==> src/rtl/avg_state_seq.sv <==
// avg_state_seq
// Vector-generator state sequencer. Owns the 4-bit state register and drives
// the address of the 256x4 registered state PROM as {halted, op, state}.
// Each step is three clocks: present address, let the PROM register it, then
// sample the PROM word. The word becomes the next state. When its top bit is
// set, the word also triggers one registered one-clock strobe.
//
// Ports
//   clk        : system clock, rising edge
//   reset_n    : asynchronous active-low reset
//   go         : start request, honoured only while halted
//   abort      : synchronous soft reset, highest priority
//   op[2:0]    : opcode bits from the instruction latch
//   prom_addr  : registered PROM address {halted, op, state}
//   prom_data  : PROM word, valid one clock after prom_addr changes
//   latch_stb  : one-hot pulses loading instruction bytes 0..3
//   pc_inc     : pulse coincident with any latch_stb pulse
//   pc_load    : jump target load pulse
//   draw_start : pulse starting the vector timer
//   draw_done  : vector timer idle/finished (level)
//   halted     : high while the sequencer is stopped
//   state      : current state register (debug)
module avg_state_seq #(
  parameter logic [3:0] RESET_STATE = 4'h0
) (
  input  logic       clk,
  input  logic       reset_n,
  input  logic       go,
  input  logic       abort,
  input  logic [2:0] op,
  output logic [7:0] prom_addr,
  input  logic [3:0] prom_data,
  output logic [3:0] latch_stb,
  output logic       pc_inc,
  output logic       pc_load,
  output logic       draw_start,
  input  logic       draw_done,
  output logic       halted,
  output logic [3:0] state
);

  localparam logic [2:0] S_HALT = 3'd0;
  localparam logic [2:0] S_ADDR = 3'd1;
  localparam logic [2:0] S_WAIT = 3'd2;
  localparam logic [2:0] S_EXEC = 3'd3;
  localparam logic [2:0] S_DRAW = 3'd4;

  logic [2:0] fsm;
  // Cleared on entry to S_DRAW. This makes draw_done be ignored in the cycle
  // while draw_start is still high, because the timer has not yet left idle.
  logic       draw_armed;

  always_ff @(posedge clk or negedge reset_n) begin
    if (!reset_n) begin
      fsm        <= S_HALT;
      draw_armed <= 1'b0;
      halted     <= 1'b1;
      state      <= RESET_STATE;
      prom_addr  <= {1'b1, 3'b000, RESET_STATE};
      latch_stb  <= 4'b0000;
      pc_inc     <= 1'b0;
      pc_load    <= 1'b0;
      draw_start <= 1'b0;
    end else begin
      // Strobes default low, so each one lasts exactly one clock.
      latch_stb  <= 4'b0000;
      pc_inc     <= 1'b0;
      pc_load    <= 1'b0;
      draw_start <= 1'b0;
      if (abort) begin
        fsm        <= S_HALT;
        draw_armed <= 1'b0;
        halted     <= 1'b1;
        state      <= RESET_STATE;
        prom_addr  <= {1'b1, op, RESET_STATE};
      end else begin
        case (fsm)
          S_HALT: begin
            prom_addr <= {1'b1, op, state};
            if (go) begin
              halted <= 1'b0;
              state  <= RESET_STATE;
              fsm    <= S_ADDR;
            end
          end
          S_ADDR: begin
            // op is sampled only here, so an op change during a step waits
            // for the next step.
            prom_addr <= {1'b0, op, state};
            fsm       <= S_WAIT;
          end
          S_WAIT: begin
            fsm <= S_EXEC;
          end
          S_EXEC: begin
            state <= prom_data;
            fsm   <= S_ADDR;
            if (prom_data[3]) begin
              case (prom_data[2:0])
                3'd0, 3'd1, 3'd2, 3'd3: begin
                  latch_stb <= 4'b0001 << prom_data[1:0];
                  pc_inc    <= 1'b1;
                end
                3'd4: begin
                  draw_start <= 1'b1;
                  draw_armed <= 1'b0;
                  fsm        <= S_DRAW;
                end
                3'd5: begin
                  halted <= 1'b1;
                  fsm    <= S_HALT;
                end
                3'd6: begin
                  pc_load <= 1'b1;
                end
                default: begin
                end
              endcase
            end
          end
          S_DRAW: begin
            draw_armed <= 1'b1;
            if (draw_armed && draw_done) begin
              fsm <= S_ADDR;
            end
          end
          default: begin
            fsm <= S_HALT;
          end
        endcase
      end
    end
  end

endmodule

==> config.mk <==
export PLATFORM = asap7
export DESIGN_NAME = avg_state_seq
export DESIGN_NICKNAME = d
export VERILOG_FILES = /design/src/rtl/avg_state_seq.sv
export SDC_FILE = /design/constraint.sdc
export NUM_CORES = 1
export LEC_CHECK = 0
export BUFFER_PORTS_ARGS = -buffer_cell BUFx2_ASAP7_75t_R
export CORE_ASPECT_RATIO = 0.9
export CORE_MARGIN = 0.75
export CORE_UTILIZATION = 55
export CORNER = BC
export CTS_CLUSTER_DIAMETER = 30
export DETAILED_ROUTE_END_ITERATION = 12
export GPL_TIMING_DRIVEN = 0
export PLACE_DENSITY = 0.82
export SKIP_LAST_GASP = 1
export SLEW_MARGIN = 0
export SYNTH_ARGS = -nofsm -noshare
export SYNTH_HDL_FRONTEND = slang
export SYNTH_SLANG_ARGS = --single-unit
==> constraint.sdc <==
# times in ps, capacitances in fF
create_clock -name clk -period 405 [get_ports clk]
set_clock_uncertainty 5 [all_clocks]
set_input_delay 40.5 -clock clk [delete_from_list [all_inputs] [get_ports clk]]
set_output_delay 40.5 -clock clk [all_outputs]
set_load 1 [all_outputs]
==> results of run 1 <==
[cell families (layout without fill, tap and decap cells)]
group	Yosys count	after routing	share of synthesized area
AOI/OAI and AO/OA	22	22	0.133
DFF	24	24	0.545
other	1	24	0.00262
xor gates and xnor gates	1	1	0.00962
buffers and inverters	35	70	0.117
and+or+nand+nor	34	34	0.192
[report_power, final]
group / total, W / switching [W] / internal, W / leakage (nW)
sequential: 0.0000675 / 0.00000339 / 0.0000641 / 2.53
combinational: 0.0000447 / 0.0000242 / 0.0000205 / 7.15
clock: 0.0000476 / 0.0000263 / 0.0000212 / 0.283
total: 0.000160 / 0.0000539 / 0.000106 / 9.96
[synth_stat cells, drive strengths merged]
| cell | instances |
|---|---|
| INV | 30 |
| OA211 | 4 |
| NOR2 | 6 |
| AND3 | 9 |
| OAI21 | 1 |
| NAND2 | 9 |
| OR3 | 1 |
| AND5 | 2 |
| XOR2 | 1 |
| DFFASRHQN | 24 |
| OA21 | 2 |
| OR2 | 2 |
| TIEHI | 1 |
| OR4 | 2 |
| AND4 | 3 |
| AO32 | 4 |
| AO21 | 11 |
| BUF | 5 |
[per-layer routing]
layer  up-vias  routed length (microns)  global-route usage
M2         639                       91               0.152
M3          70                      141               0.173
M5           0                       13              0.0378
M4          24                       24              0.0213
M1         466                        -                   -
M7           -                        0                   0
M6           0                        0                   0
[stage by stage]
step	setup slack [ps]	area (sq um)	total power (W)
2_1_floorplan	245	17.7	0.000101
3_3_place_gp	231	21.1	0.000113
4_1_cts	236	21.4	0.000160
3_5_place_dp	231	21.1	0.000114
6_report	236	21.4	0.000160
5_1_grt	231	21.4	0.000165
[area by class of cell]
cell class	count	area, sq um	share of cell area
sequential	24	9.10	0.424
multi-input combinational	57	5.58	0.260
timing repair buffer	31	2.26	0.105
inverter	30	1.37	0.0639
tap	38	1.11	0.0517
tie	24	1.05	0.0489
buffer	5	0.583	0.0272
clock buffer	4	0.394	0.0184
[worst min path at each step]
stage	from	to	slack [ps]	cells after the start
after floorplan	reset_n	halted	10	0
after global placement	state[3]	state[3]	44	2
after detailed placement	state[0]	state[0]	44	2
after CTS	reset_n	prom_addr[4]	7	1
after global routing	reset_n	prom_addr[4]	6	1
final	reset_n	prom_addr[4]	6	1
[registers in the layout, summed over array words and instances, names as in the netlist]
register and cells:
draw_armed 1, draw_start 1, fsm 3, halted 1, state 4, pc_inc 1, prom_addr 8, pc_load 1
latch_stb 4
[layout by cell type, fill, tap and decap left out, drive strengths merged]
cell type and instances:
INV 30, AND3 9, AND5 2, AO32 4, OAI21 1, OR2 2, AO21 11, NOR2 6
XOR2 1, OR4 2, AND4 3, TIEHI 24, OR3 1, BUF 40, OA21 2, DFFASRHQN 24
OA211 4, NAND2 9
==> flow_summary.yaml, run 1 <==
clock_tree:
  cts_tree: "built"
  path_clk_slew_ps: 28
  cts_hold_buf: 0
  cts-buffers-inserted: 3
  clockBufferDepth: 2
  clk_latency_ps: 36
  root_buffer: "BUFx2"
  cts_resized: 0
  cts.sinks: 24
  post-cts-setup-buffers: 0
  h-tree-depth: 1
cells_and_area:
  area_growth_pct: 28.6
  utilization: 0.724
  final_nets: 188
  layoutNonFillerInstCount: 213
  drive_gt1_frac: 0.331
  nFillCells: 149
  n_antenna_cell: 0
critical_path:
  cp_num_buf_inv: 3
  slowest_delay_ps: 46
  cp-startpoint: "fsm[1]"
  crit_family: "simple AND/OR/NAND/NOR gates"
  crit_arrival_ps: 188
  endpoint_kind: "flop"
  crit_chain: "BUFx6f -> INVx4 -> AND4x1 -> AND3x1 -> BUFx6f -> AND3x2"
  cp.depth: 6
  r2r_end: "latch_stb[3]"
  reg2reg_from: "fsm[1]"
  start_kind: "flop"
  reg2reg_depth: 6
  cp_max_fo: 10
  crit_top_cell: "BUFx6f"
  cp_slowest_cell: "DFFASRHQNx1"
  endpoint: "latch_stb[3]"
  worstPathRequired_ps: 424
  r2r_slack_ps: 236
  criticalPathCategory: "reg2reg"
sta:
  worst_slew_pin_slew_ps: 77.4
  fin_crit_ps: 169
  hold_viol: 0
  slew_headroom: 0.758
  rsz0062_at_grt: "no"
  tns_ps: 0
  min_period_over_period: 0.418
  slew_viol_final: 0
  holdWs_ps: 6.34
  fmax_mhz: 5910
  setup_viol_count_final: 0
routing:
  ant_nets: 0
  finalWirelength_microns: 272
  via_per_inst: 5.63
  first_pass_iters: 2
  first_iter_violations: 17
  routedWlPerCell_microns: 1.28
  dr_total_vias: 1199
  route.detailed.drc: 0
floorplan:
  die_area_sq_um: 49.1
  fp.dieW_microns: 7.30
  initial_core_util: 0.563
  rows: 19
  die_y_microns: 6.72
  design.core.area_sq_um: 29.6
  ios: 32
pwr:
  powerDensity_nw_per_um2: 7450
  p_leak_nw: 9.96
  peakVddDrop_mv: 4.46
placement:
  io_buffers: 31
  hpwl_microns: 218
  gp_congestion: 0.493
  place_inst: 209
outcome:
  run_status: "finished, final reports clean"
yosys:
  synth_cell_types: 23
  netlist_top_cells_area: "DFFASRHQNx1 55%, INVx1 7.3%, AO21x1 5.8%"
  ys_ff_latch: 24
  yosysSeqAreaShare: 0.545
  synthesis.yosys.warnings: 1
  syn_inst: 117
  synthesis.area_sq_um: 16.7
  synth_area_leader_cell: "DFFASRHQNx1"
  avgSynthCellArea_sq_um: 0.143
  synth_top_area_share: 0.545
global_route:
  grt_pass1_wl_microns: 475
  overflow: 0
  grt_pass1_vias: 1198
  grt_use_total: 0.0783
  grt_start_max_net_pins: 25
run:
  drv_cap: 0
min_path:
  holdCritPathClass: "in2async"
No activity file was read; power rests on OpenSTA's default activity.
==> inputs of run 2 (changes only) <==
Settings changed: CORE_UTILIZATION 55 to 53, PLACE_DENSITY 0.82 to 0.8.
Clock period 405 ps to 165 ps, I/O delays scaled along.
==> run 2 against run 1 <==
Net effect:
- critical path depth unchanged
- cell count increased by 11%
- setup slack got worse by 230 ps
- total power increased to 2.5 times the previous value
- largest power group unchanged
- die area increased by 3.0%
- sequential share of layout area decreased by 3.7 points
- largest cell class unchanged
- global-route usage increased by 0.33 points
==> flow_summary.yaml, run 2 (same netlist as run 1, synthesis figures left out) <==
outcome:
  run_status: "finished, final reports clean"
clock_tree:
  root_buffer: "BUFx2"
  clockBufferDepth: 2
  h-tree-depth: 1
  path_clk_slew_ps: 30
  clk_latency_ps: 36
  cts_tree: "built"
  cts.sinks: 24
  cts-buffers-inserted: 3
sta:
  fin_crit_ps: 162
  hold_viol: 0
  holdWs_ps: 1.62
  setup_viol_count_final: 0
  slew_viol_final: 0
  rsz0062_at_grt: "yes"
  slew_headroom: 0.787
  worst_slew_pin_slew_ps: 68.3
  min_period_over_period: 0.983
  fmax_mhz: 6170
cells_and_area:
  drive_gt1_frac: 0.434
  area_growth_pct: 40.8
  final_nets: 211
  largest_register_ff_count: 8
  largest-register: "prom_addr"
  multiInputGateArea_sq_um: 5.85
  final_cell_mix: "53 x BUFx2, 28 x INVx1, 24 x DFFASRHQNx1, 24 x TIEHIx1, 11 x AO21x1"
  n_antenna_cell: 0
  layout_commonest_cell: "BUFx2"
  top_regs: "prom_addr: 8 flops, latch_stb: 4 flops, state: 4 flops"
  seq_area_sq_um: 9.10
  nFillCells: 142
routing:
  first_iter_violations: 7
  routedWlPerCell_microns: 1.32
  finalWirelength_microns: 312
  via_per_inst: 5.50
  ant_nets: 0
  route.detailed.drc: 0
  dr_total_vias: 1299
  first_pass_iters: 2
placement:
  gp_congestion: 0.489
  hpwl_microns: 212
  io_buffers: 31
pwr:
  switching_power_w: 0.000144
  comb_power_share: 0.350
  peakVddDrop_mv: 11.8
  p_leak_nw: 11.8
  switching_share: 0.358
  seqPwrFrac: 0.412
  powerDensity_nw_per_um2: 17200
  p_int_w: 0.000259
  pwr-share-clk: 0.238
  p_total_w: 0.000403
global_route:
  grt_use_total: 0.0816
  grt_pass1_wl_microns: 527
  grt_start_max_net_pins: 23
  grt_pass1_vias: 1248
  overflow: 0
run:
  drv_cap: 0
floorplan:
  die_area_sq_um: 50.6
  die_y_microns: 6.82
  design.core.area_sq_um: 30.2
  rows: 19
  fp.dieW_microns: 7.41
  initial_core_util: 0.552
  ios: 32
critical_path:
  cp_max_fo: 4
  reg2reg_depth: 6
  start_kind: "flop"
  cp-startpoint: "fsm[1]"
  r2r_end: "state[1]"
  slowest_delay_ps: 46
  cp_slowest_cell: "DFFASRHQNx1"
  endpoint_kind: "flop"
  reg2reg_from: "fsm[1]"
  crit_arrival_ps: 181
  r2r_slack_ps: 3
  criticalPathCategory: "reg2reg"
  crit_chain: "BUFx6f -> BUFx12f -> AND3x4 -> OA21x2 -> NOR2x2 -> AO32x1"
  worstPathRequired_ps: 183
min_path:
  hp-start: "prom_data[1]"
  holdCritPathClass: "in2reg"
  holdPathEnd: "latch_stb[3]"
  min_path_cells: 3
==> run 2: cell count changes in the layout (fill, tap and decap cells not counted), moves of 2 or more <==
| cell | previous run | this run |
|---|---|---|
| BUFx3 | 0 | 6 |
| AND3x1 | 5 | 2 |
| AND3x2 | 4 | 6 |
| BUFx2 | 36 | 53 |
==> run 2: final cells by class <==
type,instances,area share
Clock inverter,1,0.00310
Sequential cell,24,0.387
Buffer,3,0.0155
Clock buffer,3,0.00931
Timing Repair Buffer,56,0.186
Inverter,30,0.0583
Multi-Input combinational cell,57,0.249
Tie cell,24,0.0447
Tap cell,38,0.0472
==> run 2: power groups by stage <==
stage | Sequential, W | Combinational, W | Clock [W]
after floorplan | 0.000169 | 0.0000788 | 0
after global placement | 0.000170 | 0.000108 | 0
after detailed placement | 0.000170 | 0.000110 | 0
after CTS | 0.000166 | 0.000132 | 0.0000975
after global routing | 0.000167 | 0.000148 | 0.000104
final | 0.000166 | 0.000141 | 0.0000961
==> run 2: worst max path at each step <==
stage          slack [ps]      endpoint
2_1_floorplan           5  latch_stb[1]
3_3_place_gp          0.5  latch_stb[3]
3_5_place_dp           -1  latch_stb[1]
4_1_cts               0.3  prom_addr[7]
5_1_grt                -2      state[1]
6_report                3      state[1]
==> run 2: through the flow <==
step	setup TNS [ps]	cell area (sq um)	util	setup slack, ps	cells
floorplan	0	17.7	-	4.82	140
global placement	0	21.1	0.697	0.469	209
detailed placement	-3.16	21.1	0.697	-1.22	209
CTS	0	23.0	0.762	0.303	235
global route	-3.42	23.5	0.778	-1.57	236
finish	0	23.5	0.778	2.81	236
==> run 2: per-layer routing <==
layer / wire, microns / global-route usage / vias to the layer above / share of wire
M7: 0 / 0 / - / 0
M6: 0 / 0 / 0 / 0
M5: 15 / 0.0299 / 0 / 0.048
M4: 34 / 0.0241 / 23 / 0.11
M3: 161 / 0.187 / 97 / 0.52
M2: 101 / 0.158 / 667 / 0.32
M1: - / - / 512 / -
==> run 2: critical path: cells and delay by family (launching register included) <==
family | cells | cell delay (ps)
flops | 1 | 46
buf+inv | 2 | 31
compound gates | 2 | 39
simple gates | 2 | 27
==> run 2: timing repair <==
action	CTS	global route
endpoints found under the hold margin	40	0
resized for setup	1	7
gates cloned	0	0
endpoints found under the setup margin	5	10
setup buffers	5	2
pin swaps	2	4
hold buffers	18	0
